==> src/rtl/approx_prod_accum.sv <==
// Saturating burst accumulator for the approximate multiplier's product stream.
// Sums up to MAX_LEN products per burst and presents one held result per burst.
module approx_prod_accum #(
  parameter int ACC_W   = 24,
  parameter int MAX_LEN = 256,
  parameter int CNT_W   = 9
) (
  input  logic             clk,
  input  logic             rst,
  input  logic             in_valid,
  output logic             in_ready,
  input  logic [15:0]      in_prod,
  input  logic             in_last,
  input  logic             flush,
  output logic             out_valid,
  input  logic             out_ready,
  output logic [ACC_W-1:0] out_sum,
  output logic [CNT_W-1:0] out_count,
  output logic             out_sat
);

  typedef enum logic [1:0] {
    IDLE  = 2'd0,
    ACCUM = 2'd1,
    HOLD  = 2'd2
  } state_t;

  state_t             state;
  logic [ACC_W-1:0]   acc;
  logic [CNT_W-1:0]   cnt;
  logic               sat;

  logic               accept;
  logic [ACC_W-1:0]   acc_base;
  logic [CNT_W-1:0]   cnt_base;
  logic               sat_base;
  logic [ACC_W:0]     sum_wide;
  logic               ovf;
  logic [ACC_W-1:0]   acc_upd;
  logic [CNT_W-1:0]   cnt_upd;
  logic               sat_upd;
  logic               burst_end;

  assign in_ready = (state != HOLD) && !flush;
  assign accept   = in_valid && in_ready;

  // IDLE starts a fresh burst, so stale accumulator contents never leak in
  always_comb begin
    acc_base  = (state == IDLE) ? '0 : acc;
    cnt_base  = (state == IDLE) ? '0 : cnt;
    sat_base  = (state == IDLE) ? 1'b0 : sat;
    sum_wide  = {1'b0, acc_base} + {{(ACC_W + 1 - 16){1'b0}}, in_prod};
    ovf       = sum_wide[ACC_W];
    acc_upd   = ovf ? '1 : sum_wide[ACC_W-1:0];
    sat_upd   = sat_base || ovf;
    cnt_upd   = cnt_base + CNT_W'(1);
    burst_end = in_last || (cnt_upd == CNT_W'(MAX_LEN));
  end

  always_ff @(posedge clk) begin
    if (rst) begin
      state     <= IDLE;
      acc       <= '0;
      cnt       <= '0;
      sat       <= 1'b0;
      out_valid <= 1'b0;
      out_sum   <= '0;
      out_count <= '0;
      out_sat   <= 1'b0;
    end else begin
      case (state)
        HOLD: begin
          // flush is deliberately ignored here so a finished result is never lost
          if (out_ready) begin
            state     <= IDLE;
            out_valid <= 1'b0;
            acc       <= '0;
            cnt       <= '0;
            sat       <= 1'b0;
          end
        end
        default: begin
          if (flush) begin
            state <= IDLE;
            acc   <= '0;
            cnt   <= '0;
            sat   <= 1'b0;
          end else if (accept) begin
            acc <= acc_upd;
            cnt <= cnt_upd;
            sat <= sat_upd;
            if (burst_end) begin
              state     <= HOLD;
              out_valid <= 1'b1;
              out_sum   <= acc_upd;
              out_count <= cnt_upd;
              out_sat   <= sat_upd;
            end else begin
              state <= ACCUM;
            end
          end
        end
      endcase
    end
  end

endmodule

==> config.mk <==
export PLATFORM = ihp-sg13g2
export DESIGN_NAME = approx_prod_accum
export DESIGN_NICKNAME = d
export VERILOG_FILES = /design/src/rtl/approx_prod_accum.sv
export SDC_FILE = /design/constraint.sdc
export NUM_CORES = 1
export LEC_CHECK = 0
export BUFFER_PORTS_ARGS = -buffer_cell sg13g2_buf_1
export CAP_MARGIN = 25
export CORE_MARGIN = 20
export CORE_UTILIZATION = 35
export DETAILED_ROUTE_END_ITERATION = 16
export GPL_TIMING_DRIVEN = 0
export MAX_ROUTING_LAYER = Metal4
export SYNTH_ARGS = -nofsm -noshare
export SYNTH_HDL_FRONTEND = slang
export SYNTH_SLANG_ARGS = --single-unit
==> constraint.sdc <==
create_clock -name clk -period 2.75 [get_ports clk]
set_clock_uncertainty 0.05 [all_clocks]
set_input_delay 0.1375 -clock clk [delete_from_list [all_inputs] [get_ports clk]]
set_output_delay 0.1375 -clock clk [all_outputs]
set_load 0.05 [all_outputs]
---- Yosys cells after proc, flatten, opt, wreduce, memory -nomap -nowiden ----
Cells that the tools add are included.
cells by class
  reductions and logical operators ........ 12
  bitwise logic cells ..................... 2
  $add $sub $neg .......................... 2
  eq/ne operators ......................... 5
  mux-type cells .......................... 25
operator list
  operator                                        number
  2-to-1 mux 24 bit                               6
  2-to-1 mux 9 bit                                5
  adder 24 x 16 -> 25 bit                         1
  2-to-1 mux 2 bit                                5
  adder 9 x 1 -> 9 bit (second input constant)    1
  == test 9 bit (second input constant)           1
  2-to-1 mux 1 bit                                9
  AND reduction 4 bit                             2
  != test 2 bit (second input constant)           2
  nonzero test 2 bit                              2
  nonzero test 3 bit                              1
  == test 2 bit (second input constant)           1
  logical AND 1 bit                               2
  zero test 2 bit                                 1
  logical OR 1 bit                                2
  != test 2 x 1 -> 1 bit (second input constant)  1
  inverter 1 bit                                  2
  AND reduction 2 bit                             1
  zero test 1 bit                                 1
storage, ports and cells
  bits in registers ....................... 71
  input bits .............................. 22
  output and inout bits ................... 36

---- Longest topological paths before layout ----
Gate-level depths: netlist of run 1.
  depth in word-level cells ............... 9
  mapped depth ............................ 14

---- Worst setup path after synthesis of run 1 ----
Ideal clock, no wire load.
  path type ............................... reg-to-reg
  start point ............................. register acc[1]
  end point ............................... register out_sum[21]
  setup slack ............................. 0.950 ns
  arrival time ............................ 1.631 ns
  data required time ...................... 2.581 ns
  library setup time ...................... 0.119 ns
  stages on the path, launching flop included .. 12
  path buffers ............................ 1
  path through ............................ dfrbpq_1 -> a22oi_1 -> o21ai_1 -> a21oi_1 -> nor4_2 -> nor4_2 -> nor4_2 -> nor2_1 -> buf_4 -> nor3_2 -> mux2_1 -> a21o_1
between the ends
  cells in the longest elaborated chain, start to end .. 3
RTL lines
  element                  RTL line  source
  from (decl)              29        logic [ACC_W-1:0] acc;
  from (signal assigned)   89        acc <= acc_upd;
  2-to-1 mux 24 bit        49        acc_base = (state == IDLE) ? '0 : acc;
  adder 24 x 16 -> 25 bit  52        sum_wide = {1'b0, acc_base} + {{(ACC_W + 1 - 16){1'b0}}, in_prod};
  2-to-1 mux 24 bit        54        acc_upd = ovf ? '1 : sum_wide[ACC_W-1:0];
  to (signal assigned)     95        out_sum <= acc_upd;
  to (decl)                17        output logic [ACC_W-1:0] out_sum,
Every way passes these cells.
A chain may end at the register's enable or synchronous reset.

---- Worst setup path in the final report of run 1 ----
  start point ............................. register state[0]
  end point ............................... register out_sum[19]
between the ends
  cells in the longest elaborated chain, start to end .. 6
  elaborated cells between the ends (all ways) .. 14
  classes of those cells .................. add/sub: 2; eq/ne: 3; mux: 3; bitwise: 1; reduce/logical: 5
RTL lines
  element                        RTL line  source
  from (decl)                    28        state_t state;
  from (signal assigned)         62        state <= IDLE;
  from (signal assigned)         75        state <= IDLE;
  from (signal assigned)         84        state <= IDLE;
  zero test 2 bit                49, 50
  2-to-1 mux 9 bit               50        cnt_base = (state == IDLE) ? '0 : cnt;
  adder 9 x 1 -> 9 bit           56        cnt_upd = cnt_base + CNT_W'(1);
  == test 9 bit                  57        burst_end = in_last || (cnt_upd == CNT_W'(MAX_LEN));
  logical OR 1 bit               57
  AND reduction 4 bit (no line)  --
Several ways; a longest one is shown, not always the timed one.

==> flow_metrics.tcl, run 1 <==
set metrics [dict create \
    fp.dieW_um 199 \
    viasPerCell 5.98 \
    synth_top_area_share_pct 39.2 \
    finalWeightedCongestion 0.626 \
    initial_core_util_pct 36.0 \
    holdWs_ns 0.0857 \
    crit_path_top_delay_cell "dfrbpq_1" \
    antenna_cells 0 \
    design.die.area_mm2 0.0397 \
    min_period_ns 2.50 \
    max_slew.worst_pin.slew_ns 0.287 \
    final_common_cell "buf_1" \
    timing.rr.end "out_sum[19]$_SDFFE_PP0P_" \
    rrSetupSlack_ns 0.25 \
    drv_slew 0 \
    syn_inst 654 \
    via_count 5060 \
    min_path_type "in2reg" \
    fp.dieH_um 199 \
    hold_viol_final 0 \
    drt.antenna.violating_nets 0 \
    cts_tree "done" \
    cts-root-buf "buf_8" \
    grt_pass1_wl_um 34300 \
    critPathCapture "out_sum[19]$_SDFFE_PP0P_" \
    finalCritPeriodShare_pct 90.9 \
    rsz0062_at_grt "no" \
    fanout_violations 1 \
    clk_latency_ns 0.31 \
    synth_cell_types 32 \
    setup_viol 0 \
    crit_arrival_ns 2.62 \
    r2r_cells 14 \
    wl_per_cell_um 26.4 \
    core_mm2 0.0246 \
    worstSetupPathType "reg2reg" \
    io_pins 58 \
    nWellTaps 0 \
    ctsHtreeMaxLevel 4 \
    dpl.hpwl_um 17700 \
    overflow 0 \
    route.detailed.drc 0 \
    cp.depth 14 \
    firstDrtPassIters 4 \
    routed_wirelength_um 22300 \
    startpoint "state[0]$_SDFFE_PP0P_" \
    place_inst 815 \
    antenna_found_initial 0 \
    area_growth_pct 22.7 \
    crit_path_max_incr_delay_ns 0.24 \
    num-fill-cells 1538 \
    crit_top_cell "buf_1" \
    r2r-start "state[0]$_SDFFE_PP0P_" \
    cts.sink_count 71 \
    fin_nets 861 \
    fmax_mhz 400 \
    path_buf_inv 5 \
    endpoint_kind "flip-flop" \
    syn_avg_cell_area_um2 13.6 \
    leakagePower_nw 900 \
    grt_max_degree 17 \
    required_ns 2.88 \
    status "finished with violations" \
    clkTransAtPathRegs_ns 0.03 \
    path_delay_family "compound AO/OA/AOI/OAI gates" \
    dpl_worst_slack_ns 0.140 \
    violations "fanout limit" \
    yosysTopAreaCell "dfrbpq_1" \
    irDropWorstVdd_mv 3.71 \
    mostFrequentLayoutCells "buf_1, nor2_1, dfrbpq_1, tiehi, nand2_1" \
    ys_warn_count 1 \
    drive_gt1_share_pct 4.49 \
    seq_area_frac_synth_pct 39.2 \
    cts_buffer_depth 2 \
    tns_ns 0 \
    syn_area_mm2 0.00887 \
    drt-initial-drc-count 357 \
    crit_path_start_kind "flip-flop" \
    final_cells 846 \
    path_max_fanout 8 \
    timing.final.ws_setup_ns 0.251 \
    path_cells "nor2_1 -> buf_1 -> buf_1 -> buf_1 -> buf_1 -> o21ai_1 -> a221oi_1 -> a221oi_1 -> buf_2 -> a21oi_1 -> nor3_1 -> a21oi_1 -> o21ai_1 -> a21oi_1" \
    power_density_mw_per_mm2 271 \
    row_count 41 \
    cts-buffers-inserted 17 \
    slew-limit-headroom_pct 88.6 \
    grt_use_total_pct 10.7 \
    io_buffer_count 50 \
    ys_ff_latch 71 \
    maxCapViolCount 0 \
    synthTopCellsByArea "dfrbpq_1, nor2_1, o21ai_1" \
    grt_pass1_vias 5142 \
]
[Yosys cell counts]
| master | number |
|---|---|
| nor2_1 | 97 |
| dfrbpq_1 | 71 |
| nand2_1 | 67 |
| o21ai_1 | 62 |
| buf_1 | 50 |
| a21oi_1 | 48 |
| nor3_1 | 32 |
| xnor2_1 | 29 |
| a22oi_1 | 28 |
| inv_1 | 22 |
| and2_1 | 21 |
| a21o_1 | 16 |
| nand3_1 | 14 |
| nor2b_1 | 12 |
| xor2_1 | 11 |
| buf_2 | 9 |
| nand2b_1 | 8 |
| nor4_1 | 8 |
| or2_1 | 8 |
| a221oi_1 | 7 |
| nand4_1 | 7 |
| and4_1 | 6 |
| mux2_1 | 4 |
| nand3b_1 | 3 |
| nor3_2 | 3 |
| nor4_2 | 3 |
| a21oi_2 | 2 |
| and3_1 | 2 |
| buf_4 | 1 |
| buf_8 | 1 |
| or3_1 | 1 |
| tiehi | 1 |
[registers in the layout (all words and copies together), names as in the netlist]
name,count
cnt,9
out_sat,1
acc,24
out_count,9
out_sum,24
out_valid,1
state,2
sat,1
[metrics by stage]
stage	util, %	total power [mW]	area [µm²]
after global placement	39.6	1.67	9740
final	44.2	2.95	10900
after detailed placement	40.8	1.69	10000
after global routing	44.2	3.03	10900
after floorplan	-	1.61	9380
after CTS	44.1	2.96	10900
[worst register-to-register path: stages (launching register included)]
cell,delay [ns]
dfrbpq_1,0.24
nor2_1,0.06
buf_1,0.12
buf_1,0.19
buf_1,0.15
buf_1,0.23
o21ai_1,0.22
a221oi_1,0.13
a221oi_1,0.17
buf_2,0.15
a21oi_1,0.05
nor3_1,0.24
a21oi_1,0.13
o21ai_1,0.15
a21oi_1,0.08
[power by group]
group,switching (mW),internal [mW]
Sequential,0.00884,1.43
Clock,0.383,0.880
Combinational,0.174,0.0703
[routing by layer]
layer,GRT usage (%),share of wire [%],vias to the layer above,routed length [µm]
Metal1,-,-,2588,-
Metal2,17.9,48,2340,10800
Metal3,13.3,48,132,10700
Metal4,0.124,3.9,0,861
Metal5,-,0,-,0
[logic make-up after synthesis]
| kind of cell | Yosys count | share of synthesized area [%] |
|---|---|---|
| and+or+nand+nor | 292 | 28.1 |
| AOI/OAI and AO/OA | 163 | 18.4 |
| buffers and inverters | 83 | 6.79 |
| DFF | 71 | 39.2 |
| xor gates and xnor gates | 40 | 6.55 |
| muxes | 4 | 0.818 |
| other | 1 | 0.0818 |
[worst min path at each step]
stage,cells past startpoint,start,to
final,4,flush,state[0]$_SDFFE_PP0P_
after global routing,4,flush,state[0]$_SDFFE_PP0P_
after CTS,4,flush,state[0]$_SDFFE_PP0P_
after detailed placement,2,out_sum[23]$_SDFFE_PP0P_,out_sum[23]$_SDFFE_PP0P_
after global placement,2,out_sum[23]$_SDFFE_PP0P_,out_sum[23]$_SDFFE_PP0P_
after floorplan,1,out_ready,out_valid$_SDFFE_PP0P_
[repair_timing]
item | in CTS | in global routing
hold buffers | 1 | 0
endpoints found under the hold margin | 1 | 0
setup buffers | 0 | 4
resized for setup | 0 | 1
endpoints found under the setup margin | 0 | 11
[final cells by class]
class	count	area, µm²	area share, %
flip-flops and latches	71	3480	31.9
multi-input cells	499	4780	43.9
inverters	22	120	1.10
plain buffers	61	483	4.43
tie cells	71	515	4.73
clock inverters	9	49.0	0.450
clock buffers	17	749	6.88
repair buffers	96	709	6.52
Power figures use the tool's default switching activity.
==> run 2: changes to the inputs <==
- CTS_BUF_LIST: unset -> sg13g2_buf_8
==> flow_metrics.tcl, run 2 (synthesis results as in run 1) <==
set metrics [dict create \
    antenna_cells 0 \
    num-fill-cells 1574 \
    hold_path_depth 2 \
    worstSetupPathType "reg2reg" \
    required_ns 2.81 \
    fp.dieH_um 199 \
    clkTransAtPathRegs_ns 0.03 \
    crit_path_start_kind "flip-flop" \
    fin_nets 860 \
    io_buffer_count 50 \
    startpoint "state[0]$_SDFFE_PP0P_" \
    crit_path_max_incr_delay_ns 0.25 \
    finalWeightedCongestion 0.626 \
    min_period_ns 2.51 \
    design.die.area_mm2 0.0397 \
    grt_pass1_vias 5115 \
    cts_hold_buffers 0 \
    leakagePower_nw 911 \
    path_cells "nor2_1 -> buf_1 -> buf_1 -> buf_1 -> buf_1 -> o21ai_1 -> a221oi_1 -> a221oi_1 -> buf_2 -> a21oi_1 -> nor3_1 -> a21oi_1 -> o21ai_1 -> o21ai_1" \
    cts-buffers-inserted 17 \
    fmax_mhz 398 \
    crit_arrival_ns 2.57 \
    path_buf_inv 5 \
    endpoint_kind "flip-flop" \
    grt_pass1_wl_um 34200 \
    cp.depth 14 \
    route.detailed.drc 0 \
    grt_max_degree 17 \
    slew-limit-headroom_pct 88.1 \
    overflow 0 \
    power.total_mw 2.45 \
    fin_util_pct 42.7 \
    setup_viol 0 \
    via_count 4995 \
    core_mm2 0.0246 \
    fp.dieW_um 199 \
    violations "fanout limit" \
    r2r_cells 14 \
    row_count 41 \
    drive_gt1_share_pct 4.50 \
    grt_use_total_pct 10.6 \
    dpl.hpwl_um 17700 \
    path_delay_family "compound AO/OA/AOI/OAI gates" \
    crit_path_top_delay_cell "nor3_1" \
    nWellTaps 0 \
    final_common_cell "buf_1" \
    cts_buffer_depth 2 \
    power_density_mw_per_mm2 233 \
    drt.antenna.violating_nets 0 \
    holdWs_ns 0.0359 \
    crit_top_cell "buf_1" \
    viasPerCell 5.91 \
    tns_ns 0 \
    ctsHtreeMaxLevel 4 \
    min_path_type "in2reg" \
    routed_wirelength_um 22200 \
    firstDrtPassIters 5 \
    clk_latency_ns 0.23 \
    drt-initial-drc-count 347 \
    hold_viol_final 0 \
    irDropWorstVdd_mv 5.04 \
    timing.final.ws_setup_ns 0.236 \
    maxCapViolCount 0 \
    r2r-start "state[0]$_SDFFE_PP0P_" \
    antenna_found_initial 0 \
    mostFrequentLayoutCells "buf_1, nor2_1, dfrbpq_1, tiehi, nand2_1" \
    rsz0062_at_grt "no" \
    max_slew.worst_pin.slew_ns 0.299 \
    cts.sink_count 71 \
    status "finished with violations" \
    reg_top3 "acc (24), out_sum (24)" \
    path_max_fanout 8 \
    drv_slew 0 \
    fanout_violations 1 \
    cts-root-buf "buf_8" \
    area_growth_pct 18.6 \
    wl_per_cell_um 26.3 \
    io_pins 58 \
    finalCritPeriodShare_pct 91.4 \
    initial_core_util_pct 36.0 \
    rrSetupSlack_ns 0.24 \
    cts_tree "done" \
    critPathCapture "acc[19]$_SDFFE_PP0P_" \
    timing.rr.end "acc[19]$_SDFFE_PP0P_" \
    dpl_worst_slack_ns 0.140 \
]
run 2: cell count changes in the layout (fill, tap and decap cells not counted), sizes merged:
cell,change
dlygate4sd3,-1
run 2: worst min path at each step:
| stage | start | end | slack (ns) |
|---|---|---|---|
| after CTS | out_ready | out_valid$_SDFFE_PP0P_ | 0.03 |
| after global placement | out_sum[23]$_SDFFE_PP0P_ | out_sum[23]$_SDFFE_PP0P_ | 0.23 |
| after detailed placement | out_sum[23]$_SDFFE_PP0P_ | out_sum[23]$_SDFFE_PP0P_ | 0.23 |
| after floorplan | out_ready | out_valid$_SDFFE_PP0P_ | 0.17 |
| final | out_ready | out_valid$_SDFFE_PP0P_ | 0.04 |
| after global routing | out_ready | out_valid$_SDFFE_PP0P_ | 0.03 |
run 2: final cells by class:
| type | count | area [µm²] | area share, % |
|---|---|---|---|
| multi-input cells | 499 | 4780 | 45.5 |
| clock buffers | 17 | 401 | 3.81 |
| inverters | 22 | 120 | 1.14 |
| repair buffers | 95 | 693 | 6.59 |
| flip-flops and latches | 71 | 3480 | 33.1 |
| tie cells | 71 | 515 | 4.90 |
| clock inverters | 9 | 49.0 | 0.466 |
| plain buffers | 61 | 483 | 4.59 |
run 2: per-stage QoR:
stage	cells	instance area, µm²
detailed placement	815	10000
global route	845	10500
floorplan	724	9380
finish	845	10500
CTS	841	10500
global placement	774	9740
run 2: repair_timing:
item / CTS / global route
setup buffers: 0 / 4
gates resized for setup: 0 / 1
setup endpoints to repair: 0 / 11
run 2: power breakdown:
group | internal [mW] | switching [mW] | total (mW)
combinational | 0.0696 | 0.173 | 0.243
sequential | 1.43 | 0.00878 | 1.44
clock | 0.459 | 0.310 | 0.770
total | 1.96 | 0.493 | 2.45
run 2: metal layers:
layer | wire length, µm | vias up | share of wire [%] | GRT usage [%]
Metal4 | 737 | 0 | 3.3 | 0.0226
Metal3 | 10600 | 119 | 48 | 13.1
Metal5 | 0 | - | 0 | -
Metal2 | 10900 | 2290 | 49 | 17.9
Metal1 | - | 2586 | - | -
==> run 3: changes to the inputs <==
- CORE_UTILIZATION: 35 -> 40
==> flow_metrics.tcl, run 3 (synthesis results as in run 1) <==
set metrics [dict create \
    status "finished with violations" \
    violations "fanout limit" \
    crit_top_cell "nor2_1" \
    path_cells "nor2_1 -> buf_1 -> buf_1 -> nor2_1 -> nand2_1 -> nor4_2 -> nor4_2 -> nor4_2 -> nor2_1 -> buf_4 -> buf_1 -> nor3_2 -> buf_8 -> buf_2 -> nor2_1 -> o21ai_1" \
    slew-limit-headroom_pct 87.3 \
    cts-buffers-inserted 17 \
    grt_pass1_vias 5056 \
    routed-wl-metal4_um 1100 \
    core_mm2 0.0213 \
    leakagePower_nw 703 \
    worstSetupPathType "reg2reg" \
    cts-root-buf "buf_8" \
    fin_nets 863 \
    initial_core_util_pct 41.6 \
    overflow 0 \
    clkTransAtPathRegs_ns 0.03 \
    clk_latency_ns 0.23 \
    wl_per_cell_um 25.5 \
    setup_viol 0 \
    drive_gt1_share_pct 4.48 \
    drv_slew 0 \
    path_max_fanout 8 \
    min_path_type "in2reg" \
    mostFrequentLayoutCells "buf_1, nor2_1, dfrbpq_1, tiehi, nand2_1" \
    fanout_violations 1 \
    row_count 38 \
    io_buffer_count 50 \
    max_slew.worst_pin.slew_ns 0.318 \
    area_growth_pct 18.9 \
    grt_pass1_wl_um 33500 \
    routed_wirelength_um 21600 \
    irDropWorstVdd_mv 3.45 \
    fmax_mhz 395 \
    tns_ns 0 \
    drt-initial-drc-count 280 \
    viasPerCell 6.04 \
    design.die.area_mm2 0.0357 \
    power.total_mw 2.44 \
    fp.dieW_um 189 \
    holdWs_ns 0.0509 \
    maxCapViolCount 0 \
    fp.dieH_um 189 \
    power_density_mw_per_mm2 231 \
    cts_tree "done" \
    drt.antenna.violating_nets 0 \
    grt_use_total_pct 11.3 \
    ctsHtreeMaxLevel 4 \
    io_pins 58 \
    required_ns 2.79 \
    crit_path_max_incr_delay_ns 0.23 \
    cts_hold_buffers 0 \
    endpoint_kind "flip-flop" \
    antenna_cells 0 \
    dpl.hpwl_um 17300 \
    final_common_cell "buf_1" \
    crit_path_top_delay_cell "dfrbpq_1" \
    route.detailed.drc 0 \
    finalWeightedCongestion 0.623 \
    hold_viol_final 0 \
    cts.sink_count 71 \
    grt_max_degree 17 \
    route.metal3.wl_um 9770 \
    rsz0062_at_grt "no" \
    fin_util_pct 49.5 \
    metal2Wirelength_um 10700 \
    cts_buffer_depth 2 \
    reg_top3 "acc (24), out_sum (24)" \
    min_period_ns 2.53 \
    crit_path_start_kind "flip-flop" \
    antenna_found_initial 0 \
    nWellTaps 0 \
    crit_arrival_ns 2.57 \
    finalCritPeriodShare_pct 92.0 \
    firstDrtPassIters 5 \
    via_count 5126 \
]
run 3: cell types whose count changed in the layout (fill, tap and decap cells not counted):
cell and delta:
buf_1 +3
run 3: stage by stage:
stage / std cells / instance area, µm² / setup WS (ns)
4_1_cts: 841 / 10500 / 0.119
3_3_place_gp: 774 / 9740 / 0.527
3_5_place_dp: 815 / 10000 / 0.120
6_report: 848 / 10500 / 0.220
2_1_floorplan: 724 / 9380 / 0.950
5_1_grt: 848 / 10500 / 0.0529
run 3: worst max-delay path, delay by kind of cell (launching register included):
kind | cells | cell delay, ns
simple gates | 9 | 1.16
buf+inv | 6 | 0.84
flops | 1 | 0.23
compound gates | 1 | 0.10
run 3: worst paths after layout:
check,from,end,slack (ns),depth (start not counted)
hold reg to reg,out_sum[23]$_SDFFE_PP0P_,out_sum[23]$_SDFFE_PP0P_,0.23,2
setup reg to reg,state[0]$_SDFFE_PP0P_,acc[11]$_SDFFE_PP0P_,0.22,16
hold / removal,out_ready,out_valid$_SDFFE_PP0P_,0.05,2
setup / recovery,state[0]$_SDFFE_PP0P_,acc[11]$_SDFFE_PP0P_,0.22,16
run 3: cell type report:
| type | instances | area (µm²) |
|---|---|---|
| Timing Repair Buffer | 98 | 715 |
| Fill cell | 1309 | 10800 |
| Clock inverter | 9 | 49.0 |
| Buffer | 61 | 483 |
| Tie cell | 71 | 515 |
| Multi-Input combinational cell | 499 | 4780 |
| Inverter | 22 | 120 |
| Sequential cell | 71 | 3480 |
| Clock buffer | 17 | 401 |
run 3: metal layers:
layer | global-route usage, % | up-vias | share of wire, %
Metal5 | - | - | 0
Metal2 | 20.3 | 2350 | 50
Metal4 | 0.137 | 0 | 5.1
Metal3 | 13.1 | 188 | 45
Metal1 | - | 2588 | -
run 3: repair_timing:
action | CTS | global route
setup buffers | 0 | 7
resized for setup | 0 | 1
setup endpoints to repair | 0 | 10
run 3: power breakdown:
group / internal, mW / total [mW] / switching [mW]
logic: 0.0701 / 0.242 / 0.172
registers: 1.43 / 1.44 / 0.00938
clock network: 0.459 / 0.757 / 0.297
